**config.mk**
```make
export PLATFORM = ihp-sg13g2
export DESIGN_NAME = alu_mode_selector
export DESIGN_NICKNAME = d
export VERILOG_FILES = /design/src/rtl/alu_ctrl_pkg.sv /design/src/rtl/alu_mode_selector_debouncer.sv /design/src/rtl/alu_mode_selector.sv
export SDC_FILE = /design/constraint.sdc
export NUM_CORES = 1
export LEC_CHECK = 0
export BUFFER_PORTS_ARGS = -buffer_cell sg13g2_buf_2
export CAP_MARGIN = 15
export CORE_UTILIZATION = 50
export DETAILED_ROUTE_END_ITERATION = 8
export PLACE_DENSITY = 0.79
export REMOVE_ABC_BUFFERS = 1
export SLEW_MARGIN = 10
export SYNTH_ARGS = -nofsm -noshare
export SYNTH_HDL_FRONTEND = slang
export SYNTH_SLANG_ARGS = --single-unit
```
**constraint.sdc**
```tcl
create_clock -name clk -period 0.9 [get_ports clk]
set_clock_uncertainty 0.2 [all_clocks]
set_input_delay 0.045 -clock clk [delete_from_list [all_inputs] [get_ports clk]]
set_output_delay 0.045 -clock clk [all_outputs]
set_load 0.02 [all_outputs]
```
**src/rtl/alu_ctrl_pkg.sv**
```systemverilog
// Shared types and constants for the ALU mode selector front end.
// Holds the FSM state encoding, default sizing and the debounce counter width helper.
package alu_ctrl_pkg;

   typedef enum logic [1:0] {
      SELECT = 2'd0,
      LAUNCH = 2'd1,
      LOCKED = 2'd2
   } state_t;

   localparam int NUM_MODES_DEF       = 10;
   localparam int MODE_W_DEF          = 4;
   localparam int DEBOUNCE_CYCLES_DEF = 4;
   localparam int DBC_CNT_W_DEF       = $clog2(DEBOUNCE_CYCLES_DEF + 1);

   // Counter must be able to hold the value DEBOUNCE_CYCLES itself.
   function automatic int dbc_cnt_w(input int cycles);
      return $clog2(cycles + 1);
   endfunction

endpackage

```
**src/rtl/alu_mode_selector_debouncer.sv**
```systemverilog
// Per-button front end: 2-flop synchronizer, restartable stability counter and
// a registered falling-edge detector that turns each debounced press into one pulse.
module button_debouncer
   import alu_ctrl_pkg::*;
#(
   parameter int DEBOUNCE_CYCLES = DEBOUNCE_CYCLES_DEF
) (
   input  logic clk,
   input  logic rst,
   input  logic btn_n,
   output logic level,
   output logic press
);

   localparam int CNT_W = dbc_cnt_w(DEBOUNCE_CYCLES);
   localparam logic [CNT_W-1:0] CNT_MAX = CNT_W'(DEBOUNCE_CYCLES);

   logic             r_sync_p0;
   logic             r_sync_p1;
   logic             r_level;
   logic             r_press;
   logic [CNT_W-1:0] r_cnt;

   always_ff @(posedge clk) begin
      if (rst) begin
         r_sync_p0 <= 1'b1;
         r_sync_p1 <= 1'b1;
         r_level   <= 1'b1;
         r_press   <= 1'b0;
         r_cnt     <= '0;
      end else begin
         // synchronizer stage boundary
         r_sync_p0 <= btn_n;
         r_sync_p1 <= r_sync_p0;
         r_press   <= 1'b0;
         if (r_sync_p1 != r_level) begin
            if (r_cnt == CNT_MAX) begin
               r_level <= r_sync_p1;
               r_cnt   <= '0;
               r_press <= ~r_sync_p1;
            end else begin
               r_cnt <= r_cnt + 1'b1;
            end
         end else begin
            r_cnt <= '0;
         end
      end
   end

   assign level = r_level;
   assign press = r_press;

endmodule

```
**src/rtl/alu_mode_selector.sv**
```systemverilog
// Mode browsing / launch controller for the ALU-with-modes block.
// Selector presses step the browsed mode; a start press latches it and fires a launch strobe.
module alu_mode_selector
   import alu_ctrl_pkg::*;
#(
   parameter int DEBOUNCE_CYCLES = DEBOUNCE_CYCLES_DEF,
   parameter int NUM_MODES       = NUM_MODES_DEF,
   parameter int MODE_W          = MODE_W_DEF
) (
   input  logic              clk,
   input  logic              rst,
   input  logic              selector_n,
   input  logic              start_n,
   output logic [MODE_W-1:0] mode,
   output logic [MODE_W-1:0] op_mode,
   output logic              start_pulse,
   output logic              locked,
   output logic              sel_event
);

   logic w_sel_level;
   logic w_sel_press;
   logic w_start_level;
   logic w_start_press;

   state_t            r_state;
   logic [MODE_W-1:0] r_mode;
   logic [MODE_W-1:0] r_op_mode;
   logic              r_start_pulse;
   logic              r_locked;

   button_debouncer #(.DEBOUNCE_CYCLES(DEBOUNCE_CYCLES)) u_sel_dbc (
      .clk   (clk),
      .rst   (rst),
      .btn_n (selector_n),
      .level (w_sel_level),
      .press (w_sel_press)
   );

   button_debouncer #(.DEBOUNCE_CYCLES(DEBOUNCE_CYCLES)) u_start_dbc (
      .clk   (clk),
      .rst   (rst),
      .btn_n (start_n),
      .level (w_start_level),
      .press (w_start_press)
   );

   function automatic logic [MODE_W-1:0] next_mode(input logic [MODE_W-1:0] m);
      if (m == MODE_W'(NUM_MODES - 1)) return '0;
      else                             return m + 1'b1;
   endfunction

   // Start has priority over selector; presses during LAUNCH fall through unused.
   always_ff @(posedge clk) begin
      if (rst) begin
         r_state       <= SELECT;
         r_mode        <= '0;
         r_op_mode     <= '0;
         r_start_pulse <= 1'b0;
         r_locked      <= 1'b0;
      end else begin
         case (r_state)
            SELECT: begin
               if (w_start_press) begin
                  r_state       <= LAUNCH;
                  r_start_pulse <= 1'b1;
               end else if (w_sel_press) begin
                  r_mode <= next_mode(r_mode);
               end
            end
            LAUNCH: begin
               r_op_mode     <= r_mode;
               r_start_pulse <= 1'b0;
               r_locked      <= 1'b1;
               r_state       <= LOCKED;
            end
            LOCKED: begin
               if (w_start_press) begin
                  r_state       <= LAUNCH;
                  r_start_pulse <= 1'b1;
                  r_locked      <= 1'b0;
               end else if (w_sel_press) begin
                  r_mode   <= next_mode(r_mode);
                  r_state  <= SELECT;
                  r_locked <= 1'b0;
               end
            end
            default: begin
               r_state       <= SELECT;
               r_start_pulse <= 1'b0;
               r_locked      <= 1'b0;
            end
         endcase
      end
   end

   assign mode        = r_mode;
   assign op_mode     = r_op_mode;
   assign start_pulse = r_start_pulse;
   assign locked      = r_locked;
   // Only selector presses the FSM actually acts on are made visible.
   assign sel_event   = w_sel_press & ~w_start_press & (r_state != LAUNCH);

endmodule

```
**ihp-sg13g2_excerpts/config.mk**
```make
# From ihp-sg13g2/config.mk (excerpt)
# A value set with ?= is a default, which the design's own settings replace.
export DONT_USE_CELLS += \
sg13g2_lgcp_1 \
sg13g2_sighold \
sg13g2_slgcp_1 \
sg13g2_dfrbp_2
export CORE_MARGIN ?= 17.5
export PLACE_DENSITY ?= 0.65
export MIN_ROUTING_LAYER    ?= Metal2
export MAX_ROUTING_LAYER    ?= Metal5
```
**ihp-sg13g2_excerpts/tech.lef**
```lef
# From ihp-sg13g2/lef/sg13g2_tech.lef (excerpt)
LAYER Metal1
  TYPE ROUTING ;
  DIRECTION HORIZONTAL ;
  PITCH 0.42 ;
  WIDTH 0.16 ;
END Metal1
LAYER Metal2
  TYPE ROUTING ;
  DIRECTION VERTICAL ;
  PITCH 0.48 ;
  WIDTH 0.20 ;
END Metal2
LAYER Metal3
  TYPE ROUTING ;
  DIRECTION HORIZONTAL ;
  PITCH 0.42 ;
  WIDTH 0.20 ;
END Metal3
LAYER Metal4
  TYPE ROUTING ;
  DIRECTION VERTICAL ;
  PITCH 0.48 ;
  WIDTH 0.20 ;
END Metal4
LAYER Metal5
  TYPE ROUTING ;
  DIRECTION HORIZONTAL ;
  PITCH 0.42 ;
  WIDTH 0.20 ;
END Metal5
# From ihp-sg13g2/lef/sg13g2_stdcell.lef (excerpt)
SITE CoreSite
  CLASS CORE ;
  SIZE 0.48 BY 3.78 ;
END CoreSite
```
**ihp-sg13g2_excerpts/setRC.tcl**
```tcl
# From ihp-sg13g2/setRC.tcl (excerpt)
# kohm/um and pF/um, for estimates until the routed wires are extracted.
set_layer_rc -layer Metal2 -resistance 2.53519E-03 -capacitance 1.69121E-04
set_layer_rc -layer Metal3 -resistance 1.54329E-03 -capacitance 1.82832E-04
set_layer_rc -layer Metal4 -resistance 6.31424E-04 -capacitance 1.66454E-04
set_layer_rc -layer Metal5 -resistance 6.84051E-04 -capacitance 8.57431E-05
set_wire_rc -signal -resistance 2.07259E-03 -capacitance 1.73072E-04
set_wire_rc -clock -resistance 2.48603E-03 -capacitance 1.44812E-04
```
**ihp-sg13g2_excerpts/cells.lib**
```liberty
/* Excerpt of the cell library that the flow read, with its values unchanged. It holds, for a
   selection of cell families, the type with the most instances after synthesis. Some cells of the
   worst setup path after synthesis are included. Delay tables are given for some arcs of that path,
   cut to the rows and columns near its slews and loads. Other cells, attributes and tables are
   omitted. */
/* ihp-sg13g2/lib/sg13g2_stdcell_typ_1p20V_25C.lib */
library (sg13g2_stdcell_typ_1p20V_25C) {
  delay_model : table_lookup;
  capacitive_load_unit (1,pf);
  leakage_power_unit : "1pW";
  time_unit : "1ns";
  voltage_unit : "1V";
  nom_temperature : 25;
  nom_voltage : 1.2;
  operating_conditions (sg13g2_stdcell_typ_1p20V_25C) {
    process : 1;
    temperature : 25;
    voltage : 1.2;
  }
  lu_table_template (TIMING_DELAY_7x7ds1) {
    variable_1 : input_net_transition;
    variable_2 : total_output_net_capacitance;
  }
  cell (sg13g2_a21oi_1) {
    area : 9.072;
    cell_leakage_power : 114.477;
    pin (Y) {
      direction : "output";
      function : "!((A1*A2)+B1)";
      timing () {
        related_pin : "A1";
        timing_sense : negative_unate;
        timing_type : combinational;
        cell_rise (TIMING_DELAY_7x7ds1) {
          index_1 ("0.0186, 0.0966, 0.174");
          index_2 ("0.001, 0.0234");
          values ( \
            "0.0469102, 0.178703", \
            "0.0726478, 0.211162", \
            "0.0867366, 0.238452" \
          );
        }
      }
    }
    pin (A1) {
      direction : "input";
      capacitance : 0.00301392;
      rise_capacitance : 0.00298592;
      fall_capacitance : 0.00304192;
    }
    pin (A2) {
      direction : "input";
      capacitance : 0.00304949;
      rise_capacitance : 0.00309582;
      fall_capacitance : 0.00300316;
    }
    pin (B1) {
      direction : "input";
      capacitance : 0.00287829;
      rise_capacitance : 0.0029488;
      fall_capacitance : 0.00280779;
    }
  }
  cell (sg13g2_buf_4) {
    area : 14.5152;
    pin (X) {
      direction : "output";
      function : "A";
      timing () {
        related_pin : "A";
        timing_sense : positive_unate;
        timing_type : combinational;
        cell_fall (TIMING_DELAY_7x7ds1) {
          index_1 ("0.0186, 0.0966");
          index_2 ("0.001, 0.0936");
          values ( \
            "0.0624446, 0.126646", \
            "0.0998451, 0.165055" \
          );
        }
      }
    }
    pin (A) {
      direction : "input";
      capacitance : 0.00370215;
      rise_capacitance : 0.0038592;
      fall_capacitance : 0.00354511;
    }
  }
  cell (sg13g2_dfrbpq_1) {
    area : 48.9888;
    cell_leakage_power : 510.516;
    pin (Q) {
      direction : "output";
      function : "IQ";
      timing () {
        related_pin : "CLK";
        timing_sense : non_unate;
        timing_type : rising_edge;
        cell_fall (TIMING_DELAY_7x7ds1) {
          index_1 ("0.0186, 0.0966");
          index_2 ("0.001, 0.0234");
          values ( \
            "0.154285, 0.209118", \
            "0.191894, 0.246853" \
          );
        }
      }
    }
    pin (CLK) {
      direction : "input";
      capacitance : 0.00276968;
      rise_capacitance : 0.00296935;
      fall_capacitance : 0.00253673;
    }
    pin (D) {
      direction : "input";
      capacitance : 0.00141962;
      rise_capacitance : 0.00140953;
      fall_capacitance : 0.00142972;
    }
    pin (RESET_B) {
      direction : "input";
      capacitance : 0.00508666;
      rise_capacitance : 0.00509659;
      fall_capacitance : 0.00507838;
    }
    ff (IQ,IQN) {
      clear : "RESET_B'";
      clocked_on : "CLK";
      next_state : "D";
    }
  }
  cell (sg13g2_nand2_1) {
    area : 7.2576;
    cell_leakage_power : 81.2456;
    pin (Y) {
      direction : "output";
      function : "!(A*B)";
    }
    pin (A) {
      direction : "input";
      capacitance : 0.00288593;
      rise_capacitance : 0.00292764;
      fall_capacitance : 0.00284422;
    }
    pin (B) {
      direction : "input";
      capacitance : 0.00297812;
      rise_capacitance : 0.00309603;
      fall_capacitance : 0.0028602;
    }
  }
  cell (sg13g2_or2_1) {
    area : 9.072;
    pin (X) {
      direction : "output";
      function : "(A+B)";
      timing () {
        related_pin : "A";
        timing_sense : positive_unate;
        timing_type : combinational;
        cell_fall (TIMING_DELAY_7x7ds1) {
          index_1 ("0.0186, 0.0966");
          index_2 ("0.001, 0.0234");
          values ( \
            "0.0927283, 0.157376", \
            "0.122088, 0.187558" \
          );
        }
      }
    }
    pin (A) {
      direction : "input";
      capacitance : 0.00246875;
      rise_capacitance : 0.0024593;
      fall_capacitance : 0.00247819;
    }
    pin (B) {
      direction : "input";
      capacitance : 0.00229712;
      rise_capacitance : 0.00234896;
      fall_capacitance : 0.00224527;
    }
  }
  cell (sg13g2_or4_1) {
    area : 14.5152;
    pin (X) {
      direction : "output";
      function : "(A+B+C+D)";
      timing () {
        related_pin : "B";
        timing_sense : positive_unate;
        timing_type : combinational;
        cell_fall (TIMING_DELAY_7x7ds1) {
          index_1 ("0.0186, 0.0966, 0.174");
          index_2 ("0.001, 0.0234");
          values ( \
            "0.181325, 0.268258", \
            "0.207851, 0.294941", \
            "0.227657, 0.315357" \
          );
        }
      }
    }
    pin (A) {
      direction : "input";
      capacitance : 0.00258785;
      rise_capacitance : 0.00260102;
      fall_capacitance : 0.00257468;
    }
    pin (B) {
      direction : "input";
      capacitance : 0.00249715;
      rise_capacitance : 0.00253225;
      fall_capacitance : 0.00246206;
    }
    pin (C) {
      direction : "input";
      capacitance : 0.00246439;
      rise_capacitance : 0.00251537;
      fall_capacitance : 0.00241342;
    }
    pin (D) {
      direction : "input";
      capacitance : 0.00238229;
      rise_capacitance : 0.00248657;
      fall_capacitance : 0.00227801;
    }
  }
}
```
* Use of the excerpt's cells after synthesis
** Instances and area
- dfrbpq_1 :: number 26, area 1273.7 sq um
- nand2_1 :: number 10, area 72.6 sq um
- a21oi_1 :: number 9, area 81.6 sq um
- or2_1 :: number 6, area 54.4 sq um
- or4_1 :: number 2, area 29.0 sq um
- buf_4 :: number 1, area 14.5 sq um
- other types (17) :: number 62, area 589.7 sq um
- all cells :: number 116, area 2115.6 sq um

* Slew, load and delay along the worst setup path after synthesis
OpenSTA, ideal clock, no wires.
** Start of the path
- Path type :: flip-flop to flip-flop
- Clock arrival at the launching flip-flop :: 0.0000 ns
** Arcs
- dfrbpq_1 :: pins CLK -> Q, edge in and out rise -> fall, input transition 0.0000 ns, fanout 7, load capacitance 0.0201 pF, cell delay 0.1919 ns, output arrival 0.1919 ns
- or2_1 :: pins A -> X, edge in and out fall -> fall, input transition 0.0691 ns, fanout 1, load capacitance 0.0036 pF, cell delay 0.1192 ns, output arrival 0.3111 ns
- buf_4 :: pins A -> X, edge in and out fall -> fall, input transition 0.0301 ns, fanout 7, load capacitance 0.0228 pF, cell delay 0.0831 ns, output arrival 0.3942 ns
- or4_1 :: pins B -> X, edge in and out fall -> fall, input transition 0.0326 ns, fanout 1, load capacitance 0.0030 pF, cell delay 0.1940 ns, output arrival 0.5882 ns
- a21oi_1 :: pins A1 -> Y, edge in and out fall -> rise, input transition 0.0428 ns, fanout 1, load capacitance 0.0014 pF, cell delay 0.0574 ns, output arrival 0.6456 ns
** End of the path
- Data arrival time :: 0.6456 ns
- Data required time :: 0.5738 ns
- Setup slack :: -0.0718 ns

==> results.sh <==
export IMPL_regToRegSetupSlack_ps=-70
export IMPL_num_antenna_cells=0
export IMPL_num_vias=1007
export IMPL_floorplan_die_width_um=100
export IMPL_power_switching_mw=0.281
export IMPL_route_detailed_vias_per_inst=5.36
export IMPL_first_pass_iters=4
export IMPL_power_per_cell_area_nw_per_um2=665
export IMPL_power_frac_seq_pct=78.3
export IMPL_critical_path_required_ps=650
export IMPL_final_cell_area_um2=2950
export IMPL_antenna_nets_post_route=0
export IMPL_worstHoldPathType="in2reg"
export IMPL_cts_made_buffers=5
export IMPL_pins_over_their_fanout_limit=0
export IMPL_failed_checks="negative hold slack, negative setup slack"
export IMPL_total_detailed_routing_wirelength_um=3800
export IMPL_finish_net_count=192
export IMPL_p_total_mw=1.96
export IMPL_drt_iter0_drc=27
export IMPL_timing_max_slew_rel_slack_pct=94.0
export IMPL_numPortBuffers=14
export IMPL_cts_path_max_buffers=2
export IMPL_cp_max_fo=2
export IMPL_number_of_top_level_pins=15
export IMPL_area_delta_synth_final_pct=39.5
export IMPL_drc=0
export IMPL_internal_power_mw=1.68
export IMPL_stdcell_count=188
export IMPL_synthCells=116
export IMPL_clock_tree_from_tritoncts="built"
export IMPL_ys_top_cells_by_area="sg13g2_dfrbpq_1, sg13g2_a21oi_1, sg13g2_nand2b_1, sg13g2_nor2b_1, sg13g2_nand2_1"
export IMPL_synth_sequential_area_ratio_pct=60.2
export IMPL_root_buffer="sg13g2_buf_2"
export IMPL_startpoint_type="flip-flop"
export IMPL_fmaxAchievable_mhz=1030
export IMPL_timing_critical_path_cells="buf_8 > inv_4 > nor3_2 > buf_2"
export IMPL_worst_path_max_delay_cell="sg13g2_dfrbpq_2"
export IMPL_site_row_count=16
export IMPL_cap_violations=0
export IMPL_final_util_pct=75.9
export IMPL_vdd_ir_drop_worst_uv=5550
export IMPL_synth_flop_cell="sg13g2_dfrbpq_1"
export IMPL_die_height_um=100
export IMPL_synth_warning_count=1
export IMPL_netlist_area_um2=2120
export IMPL_final_period_utilization_pct=108
export IMPL_timing_final_setup_violations=8
export IMPL_tap_cell_count=0
export IMPL_grt_util_all_layers_pct=5.18
export IMPL_syn_mean_instance_area_um2=18.2
export IMPL_initial_utilization_pct=54.4
export IMPL_clk_sink_count=26
export IMPL_worstSetupPathType="reg2out"
export IMPL_rsz0062_at_grt="true"
export IMPL_final_layout_size_suffix_gt1_share_pct=33.5
export IMPL_critical_path_max_stage_delay_ps=220
export IMPL_grt_antenna_before_repair=0
export IMPL_grt_pass1_vias=943
export IMPL_final_critical_path_setup_slack_ps=-72.1
export IMPL_clock_power_share_pct=18.3
export IMPL_synth_top_cell_by_area="sg13g2_dfrbpq_1"
export IMPL_combinationalPowerShare_pct=3.4
export IMPL_grt_start_max_net_pins=8
export IMPL_detailed_placer_s_ending_hpwl_um=2380
export IMPL_die_area_um2=10000
export IMPL_grt_overflow=0
export IMPL_report_final_hold_viol_count=13
export IMPL_htreeDepth=2
export IMPL_cellLeakagePower_nw=80.8
export IMPL_wire_per_inst_um=20.2
export IMPL_yosysUniqueCellTypes=23
export IMPL_timing_critical_path_to_type="output port"
export IMPL_proportion_of_netlist_area_held_by_the_largest_area_contributor_pct=60.2
export IMPL_fin_crit_ps=972
export IMPL_hold_slack_ps=-118
export IMPL_timing_final_max_slew_violations=0
export IMPL_coreArea_um2=3890
export IMPL_worst_slew_pin_transition_ps=151
export IMPL_cell_count_after_placement=164
export IMPL_first_pass_grt_wire_length_um=5480
export IMPL_clock_transition_at_the_registers_of_the_reported_paths_ps=80
export IMPL_p_sw_share_pct=14.3
export IMPL_run_status="complete, but fails checks"
export IMPL_placedInstanceArea_um2=2500
export IMPL_insertion_delay_ps=210
export IMPL_finalWeightedCongestion=0.457
export IMPL_yosys_register_bits=26
export IMPL_cp_data_arrival_time_ps=730
export IMPL_totalNegativeSetupSlack_ps=-361
## area by class of cell
class | instances | area (um^2)
flip-flops and latches | 26 | 1290
fillers | 155 | 938
multi-input cells | 82 | 885
repair buffers | 43 | 503
tie cells | 26 | 189
clock buffers | 5 | 45.4
inverters | 4 | 27.2
clock inverters | 2 | 10.9
## critical path, delay by kind of cell, from the launching register on
| kind | cells | cell delay [ps] |
|---|---|---|
| buf+inv | 3 | 230 |
| flops | 1 | 220 |
| simple gates | 1 | 80 |
## layout by cell type, fill, tap and decap left out, drive strengths merged
master / instances
or3: 1
dfrbpq: 26
nand2b: 9
nand3b: 2
or2: 6
a21oi: 9
tiehi: 26
nor4: 2
dlygate4sd2: 1
or4: 2
xnor2: 2
inv: 6
and3: 2
nor3: 9
nand3: 3
mux2: 1
nand2: 10
nor2: 6
buf: 43
dlygate4sd3: 4
nor2b: 9
o21ai: 7
a21o: 2
## cell usage after synthesis (2+ instances only)
library cell     number
sg13g2_nor2_1         6
sg13g2_a21o_1         2
sg13g2_or2_1          6
sg13g2_o21ai_1        7
sg13g2_and3_1         2
sg13g2_nand2b_1       9
sg13g2_nand3b_1       2
sg13g2_nand3_1        3
sg13g2_or4_1          2
sg13g2_nand2_1       10
sg13g2_nor3_1         8
sg13g2_a21oi_1        9
sg13g2_nor4_1         2
sg13g2_nor2b_1        9
sg13g2_buf_1          2
sg13g2_dfrbpq_1      26
sg13g2_inv_1          4
sg13g2_xnor2_1        2
## sequential cells by signal, indices dropped and copies added (netlist names)
| signal | flops |
|---|---|
| locked | 1 |
| mode | 4 |
| op_mode | 4 |
| r_state | 2 |
| start_pulse | 1 |
| u_sel_dbc.level | 1 |
| u_sel_dbc.press | 1 |
| u_sel_dbc.r_cnt | 3 |
| u_sel_dbc.r_sync_p0 | 1 |
| u_sel_dbc.r_sync_p1 | 1 |
| u_start_dbc.level | 1 |
| u_start_dbc.press | 1 |
| u_start_dbc.r_cnt | 3 |
| u_start_dbc.r_sync_p0 | 1 |
| u_start_dbc.r_sync_p1 | 1 |
## worst paths after layout
kind	from	cells after the start	endpoint
max	u_sel_dbc.press	4	sel_event
max reg2reg	u_sel_dbc.press	3	mode[1]
min	rst	2	u_sel_dbc.r_sync_p1
min reg2reg	u_start_dbc.r_sync_p0	1	u_start_dbc.r_sync_p1
## power by group through the flow
stage | clock network, mW | registers, mW | logic [mW]
6_report | 0.359 | 1.54 | 0.0672
5_1_grt | 0.413 | 1.53 | 0.0749
4_1_cts | 0.365 | 1.53 | 0.0609
3_5_place_dp | 0 | 1.57 | 0.0474
3_3_place_gp | 0 | 1.57 | 0.0455
2_1_floorplan | 0 | 1.57 | 0.0246
## logic make-up after synthesis
group / Yosys count / share of synthesized area [%]
AND/OR/NAND/NOR: 61 / 26.8
flip-flops: 26 / 60.2
AO/OA/AOI/OAI: 18 / 8.06
buffers and inverters: 7 / 2.40
XOR/XNOR: 2 / 1.37
multiplexers: 1 / 0.858
other: 1 / 0.343
## stage by stage
stage / hold WS (ps) / setup slack, ps
2_1_floorplan: -102 / -68.4
3_5_place_dp: 12.0 / -56.6
5_1_grt: -134 / -148
3_3_place_gp: 11.0 / -23.0
4_1_cts: -121 / -92.4
6_report: -118 / -72.1
## metal layers
metal	track usage [%]	up-vias	wire (um)
Metal5	0	-	0
Metal3	7.31	29	1430
Metal4	0	0	176
Metal1	-	530	-
Metal2	14.3	448	2200
## timing repair
item,CTS,global route
pin swaps,7,12
setup endpoints to repair,15,23
gates resized for setup,14,34
setup buffers,6,6
hold buffers,5,1
endpoints found under the hold margin,15,10
No activity file was read; power rests on OpenSTA's default activity.
